### src/rtl/sprite_animator.sv
// Sprite pixel engine: hit test and ROM addressing for a positioned, optionally
// mirrored sprite, a pipeline aligned to ROM latency, and an animation-frame sequencer.
module sprite_animator #(
  parameter int SPR_W      = 64,
  parameter int SPR_H      = 96,
  parameter int NUM_FRAMES = 6,
  parameter int HOLD       = 4,
  parameter int IDX_W      = 4,
  parameter int ADDR_W     = 16,
  parameter int COORD_W    = 10,
  parameter int TRANSP_IDX = 0,
  parameter int ROM_LAT    = 1,
  localparam int FW        = (NUM_FRAMES > 1) ? $clog2(NUM_FRAMES) : 1
) (
  input  logic               vga_clk,
  input  logic               reset,
  input  logic [COORD_W-1:0] DrawX,
  input  logic [COORD_W-1:0] DrawY,
  input  logic               blank,
  input  logic [COORD_W-1:0] pos_x,
  input  logic [COORD_W-1:0] pos_y,
  input  logic               flip,
  input  logic               frame_tick,
  input  logic               anim_start,
  input  logic               loop_mode,
  output logic [ADDR_W-1:0]  rom_address,
  input  logic [IDX_W-1:0]   rom_q,
  output logic [IDX_W-1:0]   pix_idx,
  output logic               pix_on,
  output logic [FW-1:0]      cur_frame,
  output logic               anim_done,
  output logic [1:0]         anim_state
);

  localparam int FRAME_SZ = SPR_W * SPR_H;
  localparam int HW       = (HOLD > 1) ? $clog2(HOLD) : 1;

  typedef enum logic [1:0] {
    S_IDLE = 2'd0,
    S_PLAY = 2'd1,
    S_DONE = 2'd2
  } state_t;

  state_t              state_q, state_d;
  logic [FW-1:0]       cur_frame_q, cur_frame_d;
  logic [HW-1:0]       hold_q, hold_d;
  logic                anim_done_q, anim_done_d;
  logic [ADDR_W-1:0]   rom_address_q, rom_address_d;
  logic [ROM_LAT:0]    hit_q, blank_q;
  logic [IDX_W-1:0]    pix_idx_q, pix_idx_d;
  logic                pix_on_q, pix_on_d;

  // Hit test in COORD_W+1 bits so a sprite hanging off the right/bottom edge clips instead of wrapping.
  logic [COORD_W:0]    x_lo, x_hi, y_lo, y_hi, dx, dy;
  logic [COORD_W-1:0]  col, row, ecol;
  logic                hit;

  always_comb begin
    dx   = {1'b0, DrawX};
    dy   = {1'b0, DrawY};
    x_lo = {1'b0, pos_x};
    y_lo = {1'b0, pos_y};
    x_hi = x_lo + (COORD_W+1)'(SPR_W);
    y_hi = y_lo + (COORD_W+1)'(SPR_H);
    hit  = (dx >= x_lo) && (dx < x_hi) && (dy >= y_lo) && (dy < y_hi);
    col  = DrawX - pos_x;
    row  = DrawY - pos_y;
    ecol = flip ? (COORD_W'(SPR_W - 1) - col) : col;
    rom_address_d = '0;
    if (hit) begin
      rom_address_d = ADDR_W'(cur_frame_q) * ADDR_W'(FRAME_SZ)
                    + ADDR_W'(row) * ADDR_W'(SPR_W) + ADDR_W'(ecol);
    end
    pix_on_d  = hit_q[ROM_LAT] & blank_q[ROM_LAT] & (rom_q != IDX_W'(TRANSP_IDX));
    pix_idx_d = pix_on_d ? rom_q : '0;
  end

  // anim_start overrides everything, including a coincident frame_tick.
  always_comb begin
    state_d     = state_q;
    cur_frame_d = cur_frame_q;
    hold_d      = hold_q;
    anim_done_d = 1'b0;
    if (anim_start) begin
      state_d     = S_PLAY;
      cur_frame_d = '0;
      hold_d      = '0;
    end else begin
      case (state_q)
        S_IDLE: cur_frame_d = '0;
        S_PLAY: begin
          if (frame_tick) begin
            if (hold_q == HW'(HOLD - 1)) begin
              hold_d = '0;
              if (cur_frame_q != FW'(NUM_FRAMES - 1)) begin
                cur_frame_d = cur_frame_q + 1'b1;
              end else if (loop_mode) begin
                cur_frame_d = '0;
              end else begin
                state_d     = S_DONE;
                anim_done_d = 1'b1;
              end
            end else begin
              hold_d = hold_q + 1'b1;
            end
          end
        end
        default: ;
      endcase
    end
  end

  always_ff @(posedge vga_clk) begin
    if (reset) begin
      state_q       <= S_IDLE;
      cur_frame_q   <= '0;
      hold_q        <= '0;
      anim_done_q   <= 1'b0;
      rom_address_q <= '0;
      hit_q         <= '0;
      blank_q       <= '0;
      pix_idx_q     <= '0;
      pix_on_q      <= 1'b0;
    end else begin
      state_q       <= state_d;
      cur_frame_q   <= cur_frame_d;
      hold_q        <= hold_d;
      anim_done_q   <= anim_done_d;
      rom_address_q <= rom_address_d;
      hit_q         <= {hit_q[ROM_LAT-1:0], hit};
      blank_q       <= {blank_q[ROM_LAT-1:0], blank};
      pix_idx_q     <= pix_idx_d;
      pix_on_q      <= pix_on_d;
    end
  end

  assign rom_address = rom_address_q;
  assign pix_idx     = pix_idx_q;
  assign pix_on      = pix_on_q;
  assign cur_frame   = cur_frame_q;
  assign anim_done   = anim_done_q;
  assign anim_state  = state_q;

endmodule

### config.mk
export PLATFORM = ihp-sg13g2
export DESIGN_NAME = sprite_animator
export DESIGN_NICKNAME = d
export VERILOG_FILES = /design/src/rtl/sprite_animator.sv
export SDC_FILE = /design/constraint.sdc
export NUM_CORES = 1
export LEC_CHECK = 0
export BUFFER_PORTS_ARGS = -buffer_cell sg13g2_buf_2
export CORE_MARGIN = 20
export CORE_UTILIZATION = 57
export DETAILED_ROUTE_END_ITERATION = 6
export HOLD_SLACK_MARGIN = 0.08
export PLACE_DENSITY_LB_ADDON = 0.15
export SYNTH_ARGS = -nofsm -noshare
export SYNTH_HDL_FRONTEND = slang
export SYNTH_SLANG_ARGS = --single-unit
export TNS_END_PERCENT = 5
### constraint.sdc
create_clock -name vga_clk -period 3.4 [get_ports vga_clk]
set_input_delay 0.85 -clock vga_clk [delete_from_list [all_inputs] [get_ports vga_clk]]
set_output_delay 0.85 -clock vga_clk [all_outputs]
set_load 0.03 [all_outputs]
==> qor.csv, run 1 <==
stage,metric,value,unit
yosys,per-instance average area after synthesis,13.1,µm²
setup_path,worst path arrival time,3.26,ns
finish,layout cell share with drive strength beyond 1,19.2,%
setup_path,R2R Path Start,cur_frame[1]$_SDFFE_PP0P_,
run_status,run status,completed,
sta,RSZ-0062 raised after global routing,false,
cts,TritonCTS buffer count,9,
global_routing,total global routing track utilization,7.34,%
floorplanning,Core Footprint,9340,µm²
yosys,most area-hungry cell type in the Yosys netlist,sg13g2_dfrbpq_1,
yosys,compound-gate portion of the synthesized area,15.2,%
yosys,synthesized-area fraction occupied by and/or/nand/nor cells,32.5,%
cts,Post-CTS Resized,0,
floorplanning,total die area,19500,µm²
yosys,area share of the leading cell type in the synthesized netlist,28.7,%
placement,last weighted congestion value of the routability-driven placer,0.534,
finish,most used cells in the layout excluding fill and tap cells,"sg13g2_buf_2 (78), sg13g2_nor2_1 (52), sg13g2_xnor2_1 (40)",
floorplanning,horizontal die dimension,139,µm
placement,count of input and output buffers,77,
floorplanning,die outline height,139,µm
pwr,proportion of power drawn by combinational gates,28.0,%
floorplanning,initial cell density of the core,60.4,%
setup_path,critical path start-end classification,in2reg,
sta,shortest period the worst path allows,3.18,ns
yosys,Synth Flop Type,sg13g2_dfrbpq_1,
floorplanning,Ports,78,
yosys,synthesized-area fraction occupied by xor and xnor cells,14.2,%
cts,CTS H-tree lvls,3,
cts,Post-CTS Hold Fix Bufs,0,
pwr,peak supply drop,1.27,mV
worst_hold_path,worst hold endpoint,blank_q[1]$_SDFF_PP0_,
sta,clk_skew,0.00522,ns
placement,HPWL Detailed,8950,µm
setup_path,required time at the endpoint of the critical path,3.48,ns
setup_path,sort of element at the end of the critical path,flip-flop,
sta,endpoints failing hold,0,
floorplanning,number of well-tap cells placed,0,
global_routing,GR Overflow Total,0,
worst_hold_path,launch point of the worst hold path,blank_q[0]$_SDFF_PP0_,
cts,clock tree root buffer cell,sg13g2_buf_4,
global_routing,wire length of the first global-routing pass,17000,µm
cts,clock latency at the later pin of the worst-skew pair,0.21,ns
pwr,fraction of power spent switching nets,24.4,%
detailed_routing,Antenna Nets Post-Route,0,
global_routing,maximum number of pins on one net before global-route repair,9,
yosys,instance count of the mapped netlist,429,
global_routing,via count of the first global-routing pass,2923,
sta,Max Freq,0.314,GHz
pwr,leakage power of the design,201,nW
cts,TritonCTS sink count,33,
pwr,power density over the cells,154,nW/µm²
cts,Post-CTS Setup Bufs,0,
sta,number of max-fanout violations in the final report,0,
yosys,Cell variety after synth,38,
finish,ANT cells,0,
finish,end-of-flow core utilization,70.1,%
pwr,fraction of power consumed by sequential logic,52.8,%
pwr,switching power,0.247,mW
worst_hold_path,Min-Delay Path Depth,1,
yosys,share of cell area taken by muxes after synthesis,2.03,%
sta,Setup Viol. Count Final,0,
pwr,overall power of the completed layout,1.01,mW
detailed_routing,drt first-iter violations,165,
finish,# nets final,587,
setup_path,top fanout value on the critical path,8,
detailed_routing,number of design rule violations left after detail routing,0,
cts,TritonCTS clock tree,built,
cts,clock transition at the registers of the reported paths,0.04,ns
floorplanning,total number of placement rows,25,
finish,most common library cell in the layout ignoring fill and taps,sg13g2_buf_2,
finish,signed area change from the synthesized netlist to the final layout,16.1,%
placement,cell count after placement,525,
yosys,number of synthesis warnings,1,
detailed_routing,total vias in the final route,2981,
global_routing,number of antenna violations at the first check in global routing,0,
sta,worst slew pin tran,0.303,ns
detailed_routing,Via density,5.51,
finish,FILL cells,507,
yosys,largest family of logic cells by synthesized area,simple AND/OR/NAND/NOR gates,
pwr,Internal,0.763,mW
yosys,sequential-to-total area share from yosys stat,28.7,%
yosys,Synth Register Bits,33,
setup_path,crit path launch type,input pin,
setup_path,worst reg2reg setup slack,2.14,ns
yosys,main area contributors after synthesis,"sg13g2_dfrbpq_1 (29%), sg13g2_xnor2_1 (10%), sg13g2_nor2_1 (6.7%), sg13g2_o21ai_1 (4.8%), sg13g2_a21oi_1 (4.7%)",
job,maximum capacitance violations,0,
setup_path,Worst R2R Path Depth,9,
sta,Worst slew margin,87.9,%
placement,pre-CTS setup slack,0.0248,ns
cts,Max Buffers Root-to-Sink,2,
sta,Setup WS post-layout,0.219,ns
sta,final clock period utilization by the worst path,93.6,%
worst_hold_path,type of the worst min-delay path,reg2reg,
detailed_routing,wire length per cell after detailed routing,19.6,µm
detailed_routing,router iterations before antenna repair,4,
finish,post-layout instance count excluding filler cells,541,
sta,total negative setup slack,0,ns
detailed_routing,final routed wirelength across all metal layers,10600,µm
setup_path,Critical R2R Capture,cur_frame[2]$_SDFFE_PP0P_,
sta,pins over their slew limit,0,
yosys,post-synthesis instance area,5640,µm²
pwr,part of the total power dissipated in the clock network,19.2,%
[worst max-delay path, stage by stage]
cell and delay, ns:
sg13g2_buf_2 0.08, sg13g2_nor2b_2 0.09, sg13g2_a221oi_1 0.24, sg13g2_and4_1 0.33
sg13g2_or4_2 0.16, sg13g2_and4_2 0.20, sg13g2_nand3_1 0.18, sg13g2_xnor2_1 0.13
sg13g2_mux2_1 0.20, sg13g2_a21oi_2 0.11, sg13g2_o21ai_1 0.09, sg13g2_a221oi_1 0.20
sg13g2_o21ai_1 0.09, sg13g2_o21ai_1 0.15, sg13g2_nand2_1 0.08, sg13g2_a21oi_1 0.08
[cell usage after synthesis, drive strengths merged, types with 3 or more instances]
cell,n
nand2b,25
xor2,15
nor4,10
a21oi,30
nor2,53
o21ai,30
nand3b,8
or4,5
nand3,11
dfrbpq,33
buf,28
nand2,23
a221oi,10
nor2b,28
or2,7
and4,3
inv,21
nand4,4
mux2,6
xnor2,40
and2,11
a22oi,8
a21o,6
nor3,10
[cell families (layout without fill, tap and decap cells)]
group	after synthesis	in the layout
other	1	33
DFF	33	33
and+or+nand+nor	201	201
buffers and inverters	49	129
AOI/OAI and AO/OA	84	84
xor gates and xnor gates	55	55
muxes	6	6
[how the worst max path moves through the flow]
| stage | start | to | slack (ns) | cells past startpoint |
|---|---|---|---|---|
| after floorplan | DrawX[1] | rom_address[14]$_SDFF_PP0_ | 0.40 | 17 |
| after global placement | pos_x[0] | rom_address[15]$_SDFF_PP0_ | 0.14 | 16 |
| after detailed placement | pos_x[1] | rom_address[15]$_SDFF_PP0_ | 0.02 | 16 |
| after CTS | pos_x[1] | rom_address[15]$_SDFF_PP0_ | 0.24 | 16 |
| after global routing | pos_x[0] | rom_address[15]$_SDFF_PP0_ | 0.0007 | 16 |
| final | pos_x[1] | rom_address[15]$_SDFF_PP0_ | 0.22 | 16 |
[per-stage QoR]
| stage | cell area [µm²] | hold WS (ns) |
|---|---|---|
| 2_1_floorplan | 5870 | 0.246 |
| 3_3_place_gp | 6380 | 0.248 |
| 3_5_place_dp | 6380 | 0.250 |
| 4_1_cts | 6550 | 0.257 |
| 5_1_grt | 6550 | 0.270 |
| 6_report | 6550 | 0.256 |
[registers in the layout (all words and copies together) (netlist names)]
name / count
blank_q: 2
hold_q: 2
anim_done: 1
pix_on: 1
hit_q: 2
rom_address: 16
cur_frame: 3
anim_state: 2
pix_idx: 4
[layer usage]
layer,vias to the layer above,GRT usage [%],wire length (µm)
Metal1,1653,-,-
Metal2,1286,18.4,5650
Metal3,42,11.7,4810
Metal4,0,0,146
Metal5,-,0,0
[power by group through the flow]
stage          clock, mW  sequential, mW  combinational, mW
2_1_floorplan          0           0.543              0.222
3_3_place_gp           0           0.539              0.270
3_5_place_dp           0           0.539              0.279
4_1_cts            0.199           0.533              0.280
5_1_grt            0.213           0.533              0.311
6_report           0.194           0.533              0.282
[cell type report]
class / instances / area (µm²) / area share (%)
clock buffers: 9 / 131 / 1.99
clock inverters: 7 / 38.1 / 0.582
inverters: 21 / 114 / 1.74
multi-input cells: 346 / 3600 / 55.0
flip-flops and latches: 33 / 1620 / 24.7
tie cells: 33 / 240 / 3.66
repair buffers: 92 / 809 / 12.4
No activity file was read; power rests on OpenSTA's default activity.
==> run 2: changes to the inputs <==
- HOLD_SLACK_MARGIN: 0.08 -> 0.06
- REMOVE_ABC_BUFFERS: unset -> 1
==> run 2 against run 1 <==
Clock power about the same; flip-flop and latch count unchanged; register-to-register slack about the same; largest power group unchanged; combinational power about the same; die area unchanged; sequential power about the same; worst setup slack improved by 0.035 ns; sequential share of layout area increased by 0.062 points; routed wire length increased by 1.3%; clock skew decreased by 0.0021 ns; global-route usage increased by 0.12 points; clock-buffer cell count unchanged; highest routed layer unchanged.
==> qor.csv, run 2 (same netlist as run 1, synthesis figures left out) <==
stage,metric,value,unit,change
floorplanning,horizontal die dimension,139,µm,unchanged
detailed_routing,Antenna Nets Post-Route,0,,unchanged
finish,fin area,6540,µm²,-0.25%
cts,CTS H-tree lvls,3,,unchanged
placement,last weighted congestion value of the routability-driven placer,0.535,,+0.34%
sta,Setup Viol. Count Final,0,,unchanged
global_routing,total global routing track utilization,7.46,%,+0.12 points
detailed_routing,router iterations before antenna repair,4,,unchanged
sta,worst hold slack,0.265,ns,+0.00832 ns
global_routing,via count of the first global-routing pass,2892,,-1.1%
finish,max FFs per register,16,,unchanged
cts,clock transition at the registers of the reported paths,0.04,ns,about the same
global_routing,global route hottest layer,Metal2,,
finish,# nets final,585,,-0.34%
global_routing,global routing Metal2 resource utilization,19.5,%,+1.1 points
sta,endpoints failing hold,0,,unchanged
setup_path,worst path arrival time,3.25,ns,about the same
worst_hold_path,type of the worst min-delay path,reg2reg,,
job,maximum capacitance violations,0,,unchanged
floorplanning,total die area,19500,µm²,unchanged
detailed_routing,drt first-iter violations,209,,+27%
placement,HPWL Detailed,9130,µm,+2.0%
detailed_routing,number of design rule violations left after detail routing,0,,unchanged
floorplanning,Ports,78,,unchanged
global_routing,wire length of the first global-routing pass,17000,µm,-0.12%
sta,number of max-fanout violations in the final report,0,,unchanged
global_routing,GR Overflow Total,0,,unchanged
sta,shortest period the worst path allows,3.15,ns,-0.0350 ns
floorplanning,die outline height,139,µm,unchanged
setup_path,crit path launch type,input pin,,
cts,Post-CTS Resized,0,,unchanged
finish,layout cell share with drive strength beyond 1,19.1,%,-0.11 points
finish,most common library cell in the layout ignoring fill and taps,sg13g2_buf_2,,
detailed_routing,Via density,5.49,,-0.34%
sta,total negative setup slack,0,ns,unchanged
finish,signed area change from the synthesized netlist to the final layout,15.9,%,
sta,RSZ-0062 raised after global routing,false,,
cts,Max Buffers Root-to-Sink,2,,unchanged
finish,FILL cells,480,,-5.3%
finish,area of the multi-input gates,3600,µm²,unchanged
placement,dpl cell area,6370,µm²,-0.26%
placement,count of input and output buffers,77,,unchanged
pwr,power density over the cells,154,nW/µm²,+0.22%
setup_path,critical path start-end classification,in2reg,,
global_routing,global-route Metal3 utilization,11.3,%,-0.40 points
global_routing,maximum number of pins on one net before global-route repair,9,,unchanged
detailed_routing,wire length per cell after detailed routing,19.9,µm,+1.7%
finish,Register Area,1620,µm²,unchanged
pwr,peak supply drop,1.75,mV,+38%
sta,Worst slew margin,88.4,%,+0.48 points
global_routing,grt Metal4 use,0,%,unchanged
pwr,leakage power of the design,207,nW,+2.6%
sta,pins over their slew limit,0,,unchanged
sta,final clock period utilization by the worst path,92.5,%,-1.0 points
setup_path,required time at the endpoint of the critical path,3.50,ns,+0.02 ns
sta,worst slew pin tran,0.291,ns,-0.0121 ns
cts,Post-CTS Setup Bufs,0,,unchanged
global_routing,number of antenna violations at the first check in global routing,0,,unchanged
cts,Post-CTS Hold Fix Bufs,0,,unchanged
floorplanning,Core Footprint,9340,µm²,unchanged
cts,clock tree root buffer cell,sg13g2_buf_4,,
cts,TritonCTS clock tree,built,,
detailed_routing,final routed wirelength across all metal layers,10700,µm,+1.3%
run_status,run status,completed,,
sta,clk_skew,0.00316,ns,-0.00206 ns
setup_path,sort of element at the end of the critical path,flip-flop,,
detailed_routing,total vias in the final route,2960,,-0.70%
floorplanning,total number of placement rows,25,,unchanged
floorplanning,initial cell density of the core,60.4,%,unchanged
finish,most used cells in the layout excluding fill and tap cells,"sg13g2_buf_2 (77), sg13g2_nor2_1 (52), sg13g2_xnor2_1 (40)",,
cts,TritonCTS buffer count,9,,unchanged
cts,clock latency at the later pin of the worst-skew pair,0.21,ns,about the same
cts,TritonCTS sink count,33,,unchanged
floorplanning,number of well-tap cells placed,0,,unchanged
setup_path,top fanout value on the critical path,8,,unchanged
finish,ANT cells,0,,unchanged
sta,Max Freq,0.318,GHz,+1.1%
==> run 2: critical path, cell delays in order <==
cell and delay [ns]:
sg13g2_buf_2 0.08, sg13g2_nor2b_2 0.09, sg13g2_a221oi_1 0.22, sg13g2_and4_1 0.31, sg13g2_o21ai_1 0.13, sg13g2_a221oi_1 0.27
sg13g2_mux2_2 0.25, sg13g2_nor2_1 0.10, sg13g2_o21ai_1 0.12, sg13g2_a21oi_2 0.12, sg13g2_o21ai_1 0.09, sg13g2_a221oi_1 0.21
sg13g2_o21ai_1 0.10, sg13g2_o21ai_1 0.13, sg13g2_xnor2_1 0.12, sg13g2_nor2_1 0.04
==> run 2: per-layer routing <==
| metal | up-vias | part of all wire [%] | wire, µm |
|---|---|---|---|
| Metal3 | 60 | 43 | 4620 |
| Metal5 | - | 0 | 0 |
| Metal4 | 0 | 1.8 | 190 |
| Metal1 | 1651 | - | - |
| Metal2 | 1249 | 55 | 5940 |
==> run 2: power breakdown <==
part	total (mW)	switching, mW	internal [mW]
Combinational	0.282	0.154	0.128
Sequential	0.533	0.00146	0.532
Clock	0.194	0.0913	0.103
==> run 2: through the flow <==
stage / setup slack [ns] / instances / util [%] / total power, mW
6_report: 0.254 / 539 / 69.9 / 1.01
5_1_grt: 0.0616 / 539 / 69.9 / 1.06
4_1_cts: 0.326 / 539 / 69.9 / 1.01
3_5_place_dp: 0.0973 / 523 / 68.1 / 0.818
3_3_place_gp: 0.147 / 523 / 68.1 / 0.809
2_1_floorplan: 0.374 / 433 / - / 0.743
==> run 2: layout make-up <==
type | instances | area share (%)
repair buffers | 90 | 12.1
inverters | 21 | 1.75
multi-input cells | 346 | 55.1
clock buffers | 9 | 2.00
clock inverters | 7 | 0.583
flip-flops and latches | 33 | 24.7
tie cells | 33 | 3.66
==> run 2: path summary, 6_finish.rpt <==
path | startpoint | end | slack [ns] | cells after the start
max | pos_x[1] | rom_address[14]$_SDFF_PP0_ | 0.25 | 16
min | blank_q[0]$_SDFF_PP0_ | blank_q[1]$_SDFF_PP0_ | 0.26 | 1
max reg2reg | cur_frame[1]$_SDFFE_PP0P_ | cur_frame[1]$_SDFFE_PP0P_ | 2.15 | 9
min reg2reg | blank_q[0]$_SDFF_PP0_ | blank_q[1]$_SDFF_PP0_ | 0.26 | 1
==> run 3: changes to the inputs <==
==> constraint.sdc (replaced) <==
create_clock -name vga_clk -period 3.4 [get_ports vga_clk]
set_input_delay 0.17 -clock vga_clk [delete_from_list [all_inputs] [get_ports vga_clk]]
set_output_delay 0.17 -clock vga_clk [all_outputs]
set_load 0.1 [all_outputs]
==> run 3 against run 2 <==
Clock-buffer cell count did not move; sequential power barely moved; routed wire length fell by 0.25%; die area did not move; flip-flop and latch count did not move; cell area fell by 0.11%; maximum frequency rose by 26%; combinational power rose by 4%; register-to-register slack barely moved; non-clock buffer count fell by 1; sequential share of layout area barely moved.
==> qor.csv, run 3 (same netlist as run 1, synthesis figures left out) <==
stage,metric,value,unit,change
run_status,run status,completed,,
detailed_routing,Via density,5.52,,+0.59%
finish,max FFs per register,16,,unchanged
sta,worst slew pin tran,0.348,ns,+0.0570 ns
floorplanning,total die area,19500,µm²,unchanged
cts,clock transition at the registers of the reported paths,0.04,ns,about the same
detailed_routing,Metal3 wire length,4540,µm,-1.8%
finish,post-layout instance count excluding filler cells,538,,-0.19%
setup_path,worst path arrival time,2.59,ns,-0.66 ns
placement,pre-CTS setup slack,0.712,ns,+0.614 ns
floorplanning,Ports,78,,unchanged
detailed_routing,wire length per cell after detailed routing,19.9,µm,about the same
cts,TritonCTS sink count,33,,unchanged
cts,clock tree root buffer cell,sg13g2_buf_4,,
sta,Max Freq,0.399,GHz,+26%
detailed_routing,total vias in the final route,2972,,+0.41%
sta,pins over their slew limit,0,,unchanged
sta,endpoints failing hold,0,,unchanged
worst_hold_path,launch point of the worst hold path,rom_q[0],,
finish,layout cell share with drive strength beyond 1,19.1,%,+0.036 points
cts,TritonCTS buffer count,9,,unchanged
detailed_routing,final routed wirelength across all metal layers,10700,µm,-0.25%
global_routing,via count of the first global-routing pass,2890,,-0.069%
worst_hold_path,type of the worst min-delay path,in2reg,,
finish,FILL cells,483,,+0.63%
cts,Post-CTS Setup Bufs,0,,unchanged
setup_path,top fanout value on the critical path,8,,unchanged
cts,TritonCTS clock tree,built,,
setup_path,Critical R2R Capture,cur_frame[2]$_SDFFE_PP0P_,,
floorplanning,Core Footprint,9340,µm²,unchanged
placement,count of input and output buffers,77,,unchanged
detailed_routing,router iterations before antenna repair,4,,unchanged
global_routing,maximum number of pins on one net before global-route repair,9,,unchanged
finish,most used cells in the layout excluding fill and tap cells,"sg13g2_buf_2 (77), sg13g2_nor2_1 (52), sg13g2_xnor2_1 (40)",,
floorplanning,initial cell density of the core,60.4,%,unchanged
cts,Max Buffers Root-to-Sink,2,,unchanged
sta,shortest period the worst path allows,2.51,ns,-0.641 ns
finish,ANT cells,0,,unchanged
setup_path,crit path launch type,input pin,,
pwr,leakage power of the design,208,nW,+0.52%
detailed_routing,Antenna Nets Post-Route,0,,unchanged
cts,Post-CTS Resized,0,,unchanged
placement,HPWL Detailed,8940,µm,-2.1%
pwr,peak supply drop,1.35,mV,-23%
sta,number of max-fanout violations in the final report,0,,unchanged
sta,Setup Viol. Count Final,0,,unchanged
detailed_routing,WL Metal2,6040,µm,+1.8%
setup_path,required time at the endpoint of the critical path,3.49,ns,about the same
worst_hold_path,Min-Delay Path Depth,2,,+1
floorplanning,total number of placement rows,25,,unchanged
setup_path,Worst R2R Path Depth,9,,unchanged
finish,signed area change from the synthesized netlist to the final layout,15.7,%,
cts,Post-CTS Hold Fix Bufs,0,,unchanged
sta,total negative setup slack,0,ns,unchanged
worst_hold_path,worst hold endpoint,pix_idx[0]$_SDFF_PP0_,,
setup_path,sort of element at the end of the critical path,flip-flop,,
placement,cell count after placement,522,,-0.19%
placement,last weighted congestion value of the routability-driven placer,0.537,,+0.26%
cts,clock latency at the later pin of the worst-skew pair,0.22,ns,about the same
detailed_routing,Metal4 wire len,142,µm,-25%
detailed_routing,number of design rule violations left after detail routing,0,,unchanged
finish,most common library cell in the layout ignoring fill and taps,sg13g2_buf_2,,
floorplanning,horizontal die dimension,139,µm,unchanged
cts,CTS H-tree lvls,3,,unchanged
floorplanning,number of well-tap cells placed,0,,unchanged
pwr,power density over the cells,156,nW/µm²,+1.1%
job,maximum capacitance violations,0,,unchanged
setup_path,R2R Path Start,cur_frame[1]$_SDFFE_PP0P_,,
sta,RSZ-0062 raised after global routing,false,,
sta,final clock period utilization by the worst path,73.7,%,-19 points
sta,Worst slew margin,86.1,%,-2.3 points
floorplanning,die outline height,139,µm,unchanged
global_routing,total global routing track utilization,7.41,%,-0.047 points
detailed_routing,drt first-iter violations,176,,-16%
global_routing,GR Overflow Total,0,,unchanged
sta,clk_skew,0.00204,ns,-0.00113 ns
global_routing,number of antenna violations at the first check in global routing,0,,unchanged
finish,# nets final,584,,-0.17%
global_routing,wire length of the first global-routing pass,17100,µm,+0.97%
sta,Setup WS post-layout,0.895,ns,+0.641 ns
setup_path,worst reg2reg setup slack,2.15,ns,about the same
setup_path,critical path start-end classification,in2reg,,
run 3: changes by cell type in the layout (fill, tap and decap cells not counted), sizes merged:
cell	previous run	this run
buf	99	98
run 3: how the worst max path moves through the flow:
stage	start	endpoint	slack [ns]
6_report	pos_x[1]	rom_address[15]$_SDFF_PP0_	0.89
5_1_grt	pos_x[1]	rom_address[15]$_SDFF_PP0_	0.68
4_1_cts	pos_x[1]	rom_address[15]$_SDFF_PP0_	0.92
3_5_place_dp	pos_x[1]	rom_address[15]$_SDFF_PP0_	0.71
3_3_place_gp	pos_x[0]	rom_address[14]$_SDFF_PP0_	0.83
2_1_floorplan	pos_x[0]	rom_address[14]$_SDFF_PP0_	1.05
run 3: through the flow:
stage,power (mW),hold WS [ns],utilization [%],area [µm²]
2_1_floorplan,0.754,0.223,-,5570
3_3_place_gp,0.819,0.248,68.1,6360
3_5_place_dp,0.828,0.248,68.1,6360
4_1_cts,1.02,0.103,69.9,6530
5_1_grt,1.07,0.0948,69.9,6530
6_report,1.02,0.107,69.9,6530
run 3: critical path: stages:
cell             delay (ns)
sg13g2_buf_2           0.08
sg13g2_nor2b_2         0.10
sg13g2_a221oi_1        0.23
sg13g2_and4_1          0.33
sg13g2_or4_2           0.16
sg13g2_and4_2          0.20
sg13g2_nand3_1         0.18
sg13g2_xnor2_1         0.15
sg13g2_mux2_1          0.20
sg13g2_a21oi_2         0.12
sg13g2_o21ai_1         0.10
sg13g2_a221oi_1        0.20
sg13g2_o21ai_1         0.09
sg13g2_o21ai_1         0.14
sg13g2_nand2_1         0.08
sg13g2_a21oi_1         0.08
run 3: power breakdown:
part	internal (mW)	total (mW)	switching, mW
clock network	0.103	0.193	0.0904
registers	0.532	0.533	0.00150
logic	0.128	0.292	0.165
run 3: routing by layer:
layer   vias up  share of wire, %  global-route usage (%)
Metal5        -                 0                       0
Metal4        0               1.3                       0
Metal3       48                42                    11.1
Metal2     1273                56                    19.6
Metal1     1651                 -                       -
run 3: layout make-up:
| type | count | area (µm²) | share of cell area (%) |
|---|---|---|---|
| repair buffers | 89 | 786 | 12.0 |
| tie cells | 33 | 240 | 3.67 |
| inverters | 21 | 114 | 1.75 |
| clock buffers | 9 | 131 | 2.00 |
| flip-flops and latches | 33 | 1620 | 24.8 |
| multi-input cells | 346 | 3600 | 55.2 |
| clock inverters | 7 | 38.1 | 0.584 |
